`src/rtl/vram_pkg.sv`:
```
// Shared types for the video RAM arbiter: port owner encoding and
// default RAM geometry (bank + 13-bit offset, byte wide).
package vram_pkg;

    localparam int VRAM_AW = 15;
    localparam int VRAM_DW = 8;

    typedef enum logic [1:0] {
        OWN_NONE,
        OWN_VID,
        OWN_CPU,
        OWN_DMA
    } owner_t;

endpackage

```
`src/rtl/vram_arb_pick.sv`:
```
// Combinational owner selector for the VRAM port.
// VRAM_ARB_RECLAIM_EN lets CPU/DMA reuse video slots during blanking.
module vram_arb_pick
    import vram_pkg::*;
(
    input  logic   slot_vid,
    input  logic   vid_en,
    input  logic   cpu_req,
    input  logic   dma_req,
    input  logic   starved,
    output owner_t owner,
    output logic   shared
);

`ifdef VRAM_ARB_RECLAIM_EN
    assign shared = !slot_vid || !vid_en;
`else
    logic unused_vid_en;
    assign unused_vid_en = vid_en;
    assign shared = !slot_vid;
`endif

    always_comb begin
        owner = OWN_NONE;
        if (!shared) begin
            owner = OWN_VID;
        end else if (starved && dma_req) begin
            owner = OWN_DMA;
        end else if (cpu_req) begin
            owner = OWN_CPU;
        end else if (dma_req) begin
            owner = OWN_DMA;
        end
    end

endmodule

```
`src/rtl/vram_arbiter.sv`:
```
// Time-slot arbiter for the single VRAM port (clk_2x domain).
// Optional blanking-slot reclaim under VRAM_ARB_RECLAIM_EN.
module vram_arbiter
    import vram_pkg::*;
#(
    parameter int AW         = VRAM_AW,
    parameter int DW         = VRAM_DW,
    parameter int STARVE_LIM = 4
) (
    input  logic          clk,
    input  logic          reset,
    input  logic          slot_vid,
    input  logic          vid_en,
    input  logic [AW-1:0] vid_addr,
    output logic          vid_rvalid,
    input  logic          cpu_req,
    input  logic          cpu_we,
    input  logic [AW-1:0] cpu_addr,
    input  logic [DW-1:0] cpu_din,
    output logic          cpu_ack,
    output logic          cpu_rvalid,
    output logic [DW-1:0] cpu_dout,
    input  logic          dma_req,
    input  logic          dma_we,
    input  logic [AW-1:0] dma_addr,
    input  logic [DW-1:0] dma_din,
    output logic          dma_ack,
    output logic          dma_rvalid,
    output logic [DW-1:0] dma_dout,
    output logic [AW-1:0] mem_addr,
    output logic          mem_we,
    output logic [DW-1:0] mem_din,
    input  logic [DW-1:0] mem_dout
);

    localparam int CW = $clog2(STARVE_LIM + 1);
    localparam logic [CW-1:0] LIM = CW'(STARVE_LIM);

    owner_t        owner;
    owner_t        owner_d;
    logic          shared;
    logic          starved;
    logic          we_d;
    logic          wr;
    logic [CW-1:0] starve_cnt;
    logic [DW-1:0] cpu_hold;
    logic [DW-1:0] dma_hold;

    assign starved = (starve_cnt == LIM);

    vram_arb_pick u_pick (
        .slot_vid (slot_vid),
        .vid_en   (vid_en),
        .cpu_req  (cpu_req),
        .dma_req  (dma_req),
        .starved  (starved),
        .owner    (owner),
        .shared   (shared)
    );

    // Idle port keeps the raster address so the RAM sees a stable bus.
    always_comb begin
        mem_addr = vid_addr;
        mem_din  = '0;
        wr       = 1'b0;
        unique case (owner)
            OWN_CPU: begin
                mem_addr = cpu_addr;
                mem_din  = cpu_din;
                wr       = cpu_we;
            end
            OWN_DMA: begin
                mem_addr = dma_addr;
                mem_din  = dma_din;
                wr       = dma_we;
            end
            default: ;
        endcase
    end

    assign mem_we  = wr & ~reset;
    assign cpu_ack = (owner == OWN_CPU) & ~reset;
    assign dma_ack = (owner == OWN_DMA) & ~reset;

    always_ff @(posedge clk) begin
        if (reset) begin
            owner_d <= OWN_NONE;
            we_d    <= 1'b0;
        end else begin
            owner_d <= owner;
            we_d    <= mem_we;
        end
    end

    assign vid_rvalid = ~reset & (owner_d == OWN_VID) & ~we_d;
    assign cpu_rvalid = ~reset & (owner_d == OWN_CPU) & ~we_d;
    assign dma_rvalid = ~reset & (owner_d == OWN_DMA) & ~we_d;

    // Read data is presented with rvalid, then held until the next read.
    always_ff @(posedge clk) begin
        if (reset) begin
            cpu_hold <= '0;
            dma_hold <= '0;
        end else begin
            if (cpu_rvalid) cpu_hold <= mem_dout;
            if (dma_rvalid) dma_hold <= mem_dout;
        end
    end

    assign cpu_dout = reset ? '0
                    : cpu_rvalid ? mem_dout : cpu_hold;
    assign dma_dout = reset ? '0
                    : dma_rvalid ? mem_dout : dma_hold;

    always_ff @(posedge clk) begin
        if (reset) begin
            starve_cnt <= '0;
        end else if (shared) begin
            if (dma_req && owner != OWN_DMA) begin
                if (!starved) starve_cnt <= starve_cnt + CW'(1);
            end else begin
                starve_cnt <= '0;
            end
        end
    end

endmodule

```
`config.mk`:
```
export PLATFORM = ihp-sg13g2
export DESIGN_NAME = vram_arbiter
export DESIGN_NICKNAME = d
export VERILOG_FILES = /design/src/rtl/vram_pkg.sv /design/src/rtl/vram_arb_pick.sv /design/src/rtl/vram_arbiter.sv
export SDC_FILE = /design/constraint.sdc
export NUM_CORES = 1
export LEC_CHECK = 0
export ABC_AREA = 1
export BUFFER_PORTS_ARGS = -buffer_cell sg13g2_buf_2
export CAP_MARGIN = 20
export CORE_UTILIZATION = 30
export DETAILED_ROUTE_END_ITERATION = 8
export MAX_ROUTING_LAYER = Metal4
export SKIP_LAST_GASP = 1
export SYNTH_ARGS = -nofsm -noshare
export SYNTH_HDL_FRONTEND = slang
export SYNTH_SLANG_ARGS = --single-unit
export TNS_END_PERCENT = 10
```
`constraint.sdc`:
```
create_clock -name clk -period 0.8 [get_ports clk]
set_input_delay 0.12 -clock clk [delete_from_list [all_inputs] [get_ports clk]]
set_output_delay 0.12 -clock clk [all_outputs]
set_load 0.1 [all_outputs]
```
==> results.py, run 1 <==
metrics = {
    "critical_path": {
        "cp.arrival_ns": 1.13,
        "cpMostUsedCell": "buf_2",
        "crit_required_ns": 0.68,
        "critical_path_buf_inv_count": 3,
        "path_cells": "nor2b_2 -> nand3_1 -> buf_2 -> o21ai_1 -> buf_2 -> buf_16",
        "slowest_delay_ns": 0.18,
        "path_delay_family": "buffers and inverters",
        "r2r-start": "starve_cnt[0]",
        "startpoint": "owner_d[1]",
        "rr_worst_depth": 14,
        "crit_type": "reg2out",
        "cp_max_fo": 5,
        "r2r-end": "starve_cnt[0]",
        "critPathCaptureType": "output port",
        "r2r_slack_ns": -0.42,
        "crit_path_start_kind": "register",
        "cp_slowest_cell": "dfrbpq_1",
    },
    "floorplanning": {
        "taps": 0,
        "dieHeight_um": 133,
        "coreArea_mm2": 0.009208,
        "boundaryPins": 122,
        "design.die.area_mm2": 0.01769,
        "start_util_pct": 31.29,
        "row_count": 25,
        "die_w_um": 133,
    },
    "drt": {
        "num_vias": 1930,
        "via_per_inst": 4.468,
        "ant_nets": 0,
        "routed_wl_um": 9535,
        "drc": 0,
        "wl_per_cell_um": 22.07,
        "drt_iter0_drc": 113,
        "first_pass_iters": 4,
    },
    "synthesis": {
        "yosysWarnings": 1,
        "syn_inst": 221,
        "syn_area_per_cell_um2": 13.04,
        "ys_seq_elements": 22,
        "synth_area_leaders": "dfrbpq_1 (37%), nand2_2 (16%), nor2b_1 (9.8%), nand2_1 (9.3%), o21ai_1 (5.4%)",
        "synth_largest_area_cell": "dfrbpq_1",
        "synth_seq_area_share_pct": 37.41,
        "synth_ff_type": "dfrbpq_1",
        "synth.distinct_cells": 22,
        "synth_top_area_share_pct": 37.41,
        "syn_area_mm2": 0.002881,
    },
    "timing": {
        "min_period_ns": 1.247,
        "setup_viol": 63,
        "finalCritPeriodShare_pct": 155.9,
        "whs_ns": 0.1693,
        "hold_violations": 0,
        "slew_violations": 0,
        "tightest_slew_ns": 0.2168,
        "fin_skew_ns": 0.001685,
        "rsz0062_at_grt": "yes",
        "maxSlewHeadroom_pct": 91.35,
        "max_freq_mhz": 801.9,
        "drv_fanout": 0,
        "fin_ws_ns": -0.4470,
    },
    "cts": {
        "cts_root_buf": "buf_4",
        "cts_sinks": 22,
        "cts_hold_buf": 0,
        "cts_tree": "done",
        "clk_pin_slew_worst_paths_ns": 0.04,
        "htree_num_levels": 2,
        "clock_latency_ns": 0.19,
        "cts_buffers": 5,
        "clock_path_buffers": 2,
    },
    "layout": {
        "final_cell_mix": "buf_2 (92), buf_16 (47), nand2_2 (45), buf_1 (44), nand2_1 (35)",
        "final_common_cell": "buf_2",
        "antenna_cells": 0,
        "drive_gt1_share_pct": 47.92,
        "fillers": 414,
        "post-route-util_pct": 70.44,
        "area_delta_synth_final_pct": 125.1,
        "fin_area_mm2": 0.006486,
        "nets": 509,
    },
    "status": {
        "failed_checks": "setup timing",
        "status": "complete, but fails checks",
    },
    "place": {
        "dp_hpwl_um": 8200,
        "placed_cell_area_mm2": 0.006189,
        "portBuffers": 120,
        "gp_congestion": 0.7722,
    },
    "global_route": {
        "grt_max_degree": 9,
        "overflow": 0,
        "grt_use_total_pct": 10.52,
        "grt_pass1_wl_um": 14770,
        "antenna_found_initial": 0,
        "grt_pass1_vias": 2179,
    },
    "power_and_ir_drop": {
        "ir_worst_vdd_mv": 3.548,
        "leakage_nw": 267.6,
        "powerDensity_mw_per_mm2": 563.0,
        "p_total_mw": 3.652,
    },
    "worst_hold_path": {
        "hold-path-endpoint": "we_d",
        "hp-class": "in2reg",
        "holdPathStages": 4,
        "min_from": "cpu_we",
    },
    "run": {
        "max_cap_violations": 0,
    },
}
[per-stage QoR]
stage,instances,worst slack (ns),setup TNS [ns]
after global routing,432,-0.5349,-23.98
after detailed placement,405,-0.2403,-9.626
after floorplan,242,-0.8594,-27.76
final,432,-0.4470,-18.64
after CTS,431,-0.4442,-19.29
after global placement,405,-0.2209,-8.978
[worst min-delay path, delay by kind of cell]
family	cells	cell delay, ns
simple gates	2	0.08
buf+inv	2	0.13
[final cells by class]
type,count,area [um2],share of cell area [%]
Multi-Input combinational cell,164,1517,23.38
Clock buffer,5,72.58,1.119
Sequential cell,22,1080,16.64
Timing Repair Buffer,194,3509,54.10
Clock inverter,2,10.89,0.1678
Tie cell,22,159.7,2.462
Inverter,23,137.9,2.126
[worst max path at each step]
stage                  end  slack, ns  cells past startpoint
4_1_cts        dma_dout[6]      -0.44                      6
6_report       dma_dout[6]      -0.45                      6
2_1_floorplan  dma_hold[0]      -0.86                      5
3_3_place_gp   dma_dout[1]      -0.22                      5
3_5_place_dp   dma_dout[1]      -0.24                      5
5_1_grt        dma_dout[6]      -0.53                      6
[cell usage after synthesis, types with 2 or more instances]
cell / n
nor2b_1: 31
inv_1: 20
a21oi_1: 12
nor2_1: 4
inv_4: 2
buf_1: 2
dfrbpq_1: 22
buf_4: 5
nand3_1: 14
buf_8: 2
o21ai_1: 17
nand2_2: 43
nand2_1: 37
buf_2: 2
[where the power goes]
group	switching [mW]	total (mW)	internal, mW
registers	0.00889	1.55	1.54
clock network	0.246	0.484	0.238
logic	0.825	1.62	0.797
[per-layer routing]
metal | GRT usage (%) | wire length (um) | vias up
Metal4 | 0.02670 | 224 | 0
Metal3 | 13.00 | 4643 | 41
Metal5 | - | 0 | -
Metal2 | 17.73 | 4667 | 785
Metal1 | - | - | 1104
[state kept, by name, indices dropped and copies added, names as in the netlist]
signal	count
dma_hold	8
starve_cnt	3
owner_d	2
we_d	1
cpu_hold	8
[timing repair]
action                                 CTS  global route
setup endpoints to repair               62            66
resized for setup                        4             3
setup buffers                           19             1
pin swaps                                8             3
endpoints found under the hold margin    0             0
[cells by family after synthesis]
| logic type | count (synthesis) | synth area share, % |
|---|---|---|
| AOI/OAI and AO/OA | 29 | 9.131 |
| and+or+nand+nor | 134 | 42.63 |
| other | 1 | 0.2519 |
| buffers and inverters | 34 | 10.08 |
| xor gates and xnor gates | 1 | 0.5038 |
| DFF | 22 | 37.41 |
(Power assumes the default switching activity.)
==> run 2: changes to the inputs <==
- ABC_AREA: 1 -> not set
==> run 2 against run 1 <==
  * The run still ends with setup timing unresolved
  * Clock power rose by 0.8%
  * Synthesized cell count fell by 11%
  * Sequential power barely moved
  * Sequential share of layout area rose by 1.0 points
  * Final cell count fell by 13%
  * Setup slack got worse by 0.0088 ns
  * Sequential cell count did not move
  * Via count fell by 4.7%
  * Design area fell by 5.3%
  * Die area fell by 1.2%
  * Register-to-register slack improved by 0.30 ns
  * Critical path type unchanged
==> results.py, run 2 <==
metrics = {
    "floorplanning": {
        "boundaryPins": 122,
        "start_util_pct": 31.08,
        "dieHeight_um": 132.2,
        "coreArea_mm2": 0.009117,
        "die_w_um": 132.2,
        "design.die.area_mm2": 0.01748,
        "row_count": 25,
        "taps": 0,
    },
    "cts": {
        "cts_buffers": 5,
        "clk_pin_slew_worst_paths_ns": 0.05,
        "clock_latency_ns": 0.19,
        "cts_root_buf": "buf_4",
        "htree_num_levels": 2,
        "cts_hold_buf": 0,
        "clock_path_buffers": 2,
        "cts_tree": "done",
        "cts_sinks": 22,
    },
    "drt": {
        "routed_wl_um": 9421,
        "drc": 0,
        "top_layer": "Metal4",
        "wl_metal3_um": 4882,
        "wl_per_cell_um": 25.12,
        "ant_nets": 0,
        "drt_iter0_drc": 74,
        "num_vias": 1840,
        "routedLengthmetal2_um": 4447,
        "route.metal4.wl_um": 91,
        "first_pass_iters": 4,
        "via_per_inst": 4.907,
    },
    "timing": {
        "rsz0062_at_grt": "yes",
        "tightest_slew_ns": 0.1622,
        "drv_fanout": 0,
        "hold_violations": 0,
        "finalCritPeriodShare_pct": 157.0,
        "fin_setup_tns_ns": -17.22,
        "fin_ws_ns": -0.4557,
        "whs_ns": 0.1582,
        "slew_violations": 0,
        "fin_skew_ns": 0.002361,
        "maxSlewHeadroom_pct": 93.53,
        "setup_viol": 59,
        "min_period_ns": 1.256,
        "max_freq_mhz": 796.3,
    },
    "synthesis": {
        "synth-compound-area-share_pct": 26.82,
        "synth.distinct_cells": 25,
        "synth_mux_area_share_pct": 5.122,
        "synth_comb_area_leader": "compound AO/OA/AOI/OAI gates",
        "synth_ff_type": "dfrbpq_1",
        "syn_area_mm2": 0.002834,
        "synth_xor_area_share_pct": 0,
        "synth_most_common_cell": "o21ai_1",
        "ys_seq_elements": 22,
        "synth_seq_area_share_pct": 38.03,
        "syn_area_per_cell_um2": 14.39,
        "yosys.area_share.simple_pct": 18.05,
        "yosysWarnings": 1,
        "synth_area_leaders": "dfrbpq_1 (38%), o21ai_1 (11%), a21o_1 (11%), nand2_1 (5.6%), mux2_1 (5.1%)",
        "synth_largest_area_cell": "dfrbpq_1",
        "syn_inst": 197,
        "synth_common_cells": "o21ai_1 (34), a21o_1 (24), dfrbpq_1 (22), nand2_1 (22), inv_1 (19)",
        "synth_top_area_share_pct": 38.03,
    },
    "global_route": {
        "overflow": 0,
        "grt_pass1_wl_um": 13800,
        "grt_use_total_pct": 10.13,
        "grt_max_degree": 9,
        "antenna_found_initial": 0,
        "grt_pass1_vias": 1965,
    },
    "layout": {
        "final_cell_mix": "buf_2 (85), buf_16 (45), o21ai_1 (34), buf_1 (24), tiehi (22)",
        "nets": 452,
        "area_delta_synth_final_pct": 116.6,
        "post-route-util_pct": 67.34,
        "antenna_cells": 0,
        "final_common_cell": "buf_2",
        "fillers": 409,
        "top_regs": "cpu_hold: 8 flops, dma_hold: 8 flops, starve_cnt: 3 flops",
        "drive_gt1_share_pct": 52.80,
    },
    "power_and_ir_drop": {
        "power_frac_comb_pct": 41.3,
        "ir_worst_vdd_mv": 5.440,
        "clock_power_share_pct": 14.2,
        "switchingPower_mw": 0.9811,
        "powerDensity_mw_per_mm2": 560.5,
        "leakage_nw": 279.3,
        "p_int_mw": 2.460,
        "p_seq_share_pct": 44.5,
        "sw_frac_of_total_pct": 28.51,
        "p_total_mw": 3.441,
    },
    "place": {
        "gp_congestion": 0.7638,
        "place_ws_ns": -0.2927,
        "dp_hpwl_um": 8360,
        "portBuffers": 120,
    },
    "critical_path": {
        "rr_worst_depth": 6,
        "cp_max_fo": 7,
        "cp.arrival_ns": 1.14,
        "crit_type": "reg2out",
        "crit_path_start_kind": "register",
        "crit_required_ns": 0.68,
        "r2r_slack_ns": -0.12,
        "critPathCaptureType": "output port",
    },
    "status": {
        "status": "complete, but fails checks",
        "failed_checks": "setup timing",
    },
    "run": {
        "max_cap_violations": 0,
    },
    "worst_hold_path": {
        "holdPathStages": 3,
        "hp-class": "in2reg",
    },
}
[run 2: cell types whose count changed in the layout (fill, tap and decap cells not counted), moves of 14 or more]
cell	previous run	this run
buf_1	44	24
nand2_2	45	5
nand2_1	35	17
nand3_1	14	0
a21o_2	0	19
nor2b_1	31	9
o21ai_1	17	34
[run 2: cell families after synthesis]
family | after synthesis
flops | 22
mux | 8
compound gates | 73
other cells | 1
simple gates | 60
buf+inv | 33
[run 2: area by class of cell]
class                   count  area, um2  area share [%]
repair buffers            164       3159           51.45
inverters                  19      103.4           1.684
clock inverters             2      10.89          0.1773
clock buffers               5      72.58           1.182
tie cells                  22      159.7           2.600
multi-input cells         141       1551           25.27
flip-flops and latches     22       1083           17.64
[run 2: worst max-delay path, stage by stage, from the launching register on]
cell,delay (ns)
dfrbpq_2,0.19
nand2b_1,0.08
o21ai_1,0.11
and3_2,0.18
buf_4,0.12
nor2b_2,0.15
buf_16,0.12
[run 2: per-layer routing]
layer,vias to the layer above,track usage (%)
Metal5,-,-
Metal4,0,0
Metal3,10,13.45
Metal2,819,15.83
Metal1,1011,-
[run 2: final timing paths]
kind	from	end
max	starve_cnt[1]	dma_ack
min	mem_dout[6]	cpu_hold[6]
min reg2reg	cpu_hold[5]	cpu_hold[5]
max reg2reg	starve_cnt[1]	we_d
[run 2: what timing repair did]
item	in CTS	in global routing
pin swaps	5	0
setup endpoints to repair	59	65
setup buffers	1	0
gates resized for setup	5	2
hold endpoints to repair	0	0
[run 2: stage by stage]
step           cells  cell area (um2)
3_5_place_dp     367             6015
4_1_cts          375             6136
3_3_place_gp     367             6015
6_report         375             6140
2_1_floorplan    218             3148
5_1_grt          375             6140
[run 2: power by group through the flow]
stage | sequential, mW | combinational (mW) | clock, mW
4_1_cts | 1.53 | 1.42 | 0.506
2_1_floorplan | 1.55 | 0.679 | 0
3_3_place_gp | 1.55 | 1.39 | 0
5_1_grt | 1.53 | 1.47 | 0.556
3_5_place_dp | 1.55 | 1.41 | 0
6_report | 1.53 | 1.42 | 0.488
==> run 3: changes to the inputs <==
- CORE_MARGIN: not set -> 25
==> run 3 against run 2 <==
  * The flow still finishes with violations (setup timing)
  * Non-clock buffer count increased by 7
  * Largest cell class unchanged
  * Clock skew hardly changed
  * Sequential share of layout area decreased by 0.27 points
  * Maximum frequency decreased by 4.3%
  * Worst hold slack got worse by 0.0076 ns
  * First-iteration DRC count rose by 19%
  * Routed wire length grew 12%
  * Via count increased by 1.9%
  * Critical path type unchanged
  * Clock-buffer cell count is the same
==> results.py, run 3 (same netlist as run 2, synthesis figures left out) <==
metrics = {
    "global_route": {
        "grt_pass1_wl_um": 15290,
        "grt_max_degree": 9,
        "grt_use_total_pct": 9.072,
        "grt_pass1_vias": 2074,
        "overflow": 0,
        "antenna_found_initial": 0,
    },
    "drt": {
        "ant_nets": 0,
        "first_pass_iters": 4,
        "wl_per_cell_um": 27.52,
        "drt_iter0_drc": 88,
        "routed_wl_um": 10510,
        "top_layer": "Metal4",
        "drc": 0,
        "route.metal4.wl_um": 47,
        "via_per_inst": 4.908,
        "wl_metal3_um": 5607,
        "num_vias": 1875,
        "routedLengthmetal2_um": 4857,
    },
    "layout": {
        "top_regs": "cpu_hold: 8 flops, dma_hold: 8 flops, starve_cnt: 3 flops",
        "final_cells": 382,
        "drive_gt1_share_pct": 52.62,
        "area_delta_synth_final_pct": 120.4,
        "final_cell_mix": "buf_2 (84), buf_16 (45), o21ai_1 (34), buf_1 (31), tiehi (22)",
        "fillers": 419,
        "nets": 459,
        "multi_input_area_mm2": 0.001555,
        "post-route-util_pct": 68.52,
        "final-seq-area_mm2": 0.001085,
        "antenna_cells": 0,
        "final_common_cell": "buf_2",
    },
    "status": {
        "status": "complete, but fails checks",
        "failed_checks": "setup timing",
    },
    "floorplanning": {
        "boundaryPins": 122,
        "row_count": 25,
        "dieHeight_um": 147.2,
        "die_w_um": 147.2,
        "design.die.area_mm2": 0.02167,
        "taps": 0,
        "start_util_pct": 31.08,
        "coreArea_mm2": 0.009117,
    },
    "timing": {
        "setup_viol": 60,
        "tightest_slew_ns": 0.1700,
        "min_period_ns": 1.312,
        "drv_fanout": 0,
        "hold_violations": 0,
        "rsz0062_at_grt": "yes",
        "whs_ns": 0.1506,
        "fin_ws_ns": -0.5124,
        "fin_setup_tns_ns": -19.41,
        "max_freq_mhz": 762.0,
        "maxSlewHeadroom_pct": 93.22,
        "finalCritPeriodShare_pct": 164.1,
        "fin_skew_ns": 0.002518,
        "slew_violations": 0,
    },
    "worst_hold_path": {
        "hp-class": "in2reg",
    },
    "place": {
        "place_ws_ns": -0.3700,
        "portBuffers": 120,
        "gp_congestion": 0.7998,
        "dp_hpwl_um": 9345,
        "numPlacedInstances": 372,
    },
    "power_and_ir_drop": {
        "p_int_mw": 2.474,
        "leakage_nw": 269.4,
        "ir_worst_vdd_mv": 4.096,
        "switchingPower_mw": 0.9842,
        "clock_power_share_pct": 13.9,
        "p_seq_share_pct": 44.4,
        "power_frac_comb_pct": 41.7,
        "powerDensity_mw_per_mm2": 553.6,
        "sw_frac_of_total_pct": 28.46,
    },
    "critical_path": {
        "crit_path_start_kind": "register",
        "critPathCaptureType": "output port",
        "crit_type": "reg2out",
        "cp.arrival_ns": 1.19,
        "cp_max_fo": 8,
        "crit_required_ns": 0.68,
    },
    "cts": {
        "clock_path_buffers": 2,
        "cts_sinks": 22,
        "htree_num_levels": 2,
        "cts_tree": "done",
        "cts_buffers": 5,
        "cts_hold_buf": 0,
        "cts_root_buf": "buf_4",
        "clock_latency_ns": 0.19,
        "clk_pin_slew_worst_paths_ns": 0.04,
    },
    "run": {
        "max_cap_violations": 0,
    },
}
[run 3: cell count changes in the layout (fill, tap and decap cells not counted), sizes merged]
cell | before | now
buf | 169 | 176
[run 3: per-stage QoR]
step,instance area (um2),total power [mW]
2_1_floorplan,3148,2.230
3_3_place_gp,6084,2.965
3_5_place_dp,6084,2.984
4_1_cts,6242,3.482
5_1_grt,6247,3.589
6_report,6247,3.459
[run 3: area by class of cell]
class,count,share of cell area [%]
clock buffer,5,1.162
clock inverter,2,0.1743
inverter,19,1.656
multi-input combinational,141,24.89
sequential,22,17.37
tie,22,2.556
timing repair buffer,171,52.19
[run 3: critical path: stages, from the launching register on]
cell and delay [ns]:
dfrbpq_2 0.19, nand2b_1 0.08, o21ai_1 0.13, and3_2 0.24
buf_8 0.11, nor2b_2 0.14, buf_16 0.11
[run 3: power by group through the flow]
| stage | Clock (mW) | Sequential (mW) | Combinational (mW) |
|---|---|---|---|
| detailed placement | 0 | 1.55 | 1.43 |
| global placement | 0 | 1.55 | 1.41 |
| floorplan | 0 | 1.55 | 0.679 |
| global route | 0.557 | 1.53 | 1.50 |
| finish | 0.482 | 1.53 | 1.44 |
| CTS | 0.503 | 1.53 | 1.45 |
[run 3: layer usage]
layer / up-vias / track usage (%)
Metal4: 0 / 0
Metal2: 833 / 13.98
Metal1: 1024 / -
Metal3: 18 / 12.26
Metal5: - / -
[run 3: path summary, 6_finish.rpt]
path	start	to	slack, ns	depth (start not counted)
max	starve_cnt[1]	dma_ack	-0.51	6
min	mem_dout[2]	cpu_hold[2]	0.15	3
max reg2reg	starve_cnt[1]	we_d	-0.19	6
min reg2reg	cpu_hold[2]	cpu_hold[2]	0.33	2
[run 3: what timing repair did]
action                                 4_1_cts  5_1_grt
setup endpoints to repair                   60       65
setup buffers                                3        0
endpoints found under the hold margin        0        0
pin swaps                                    4        6
gates resized for setup                     11        3
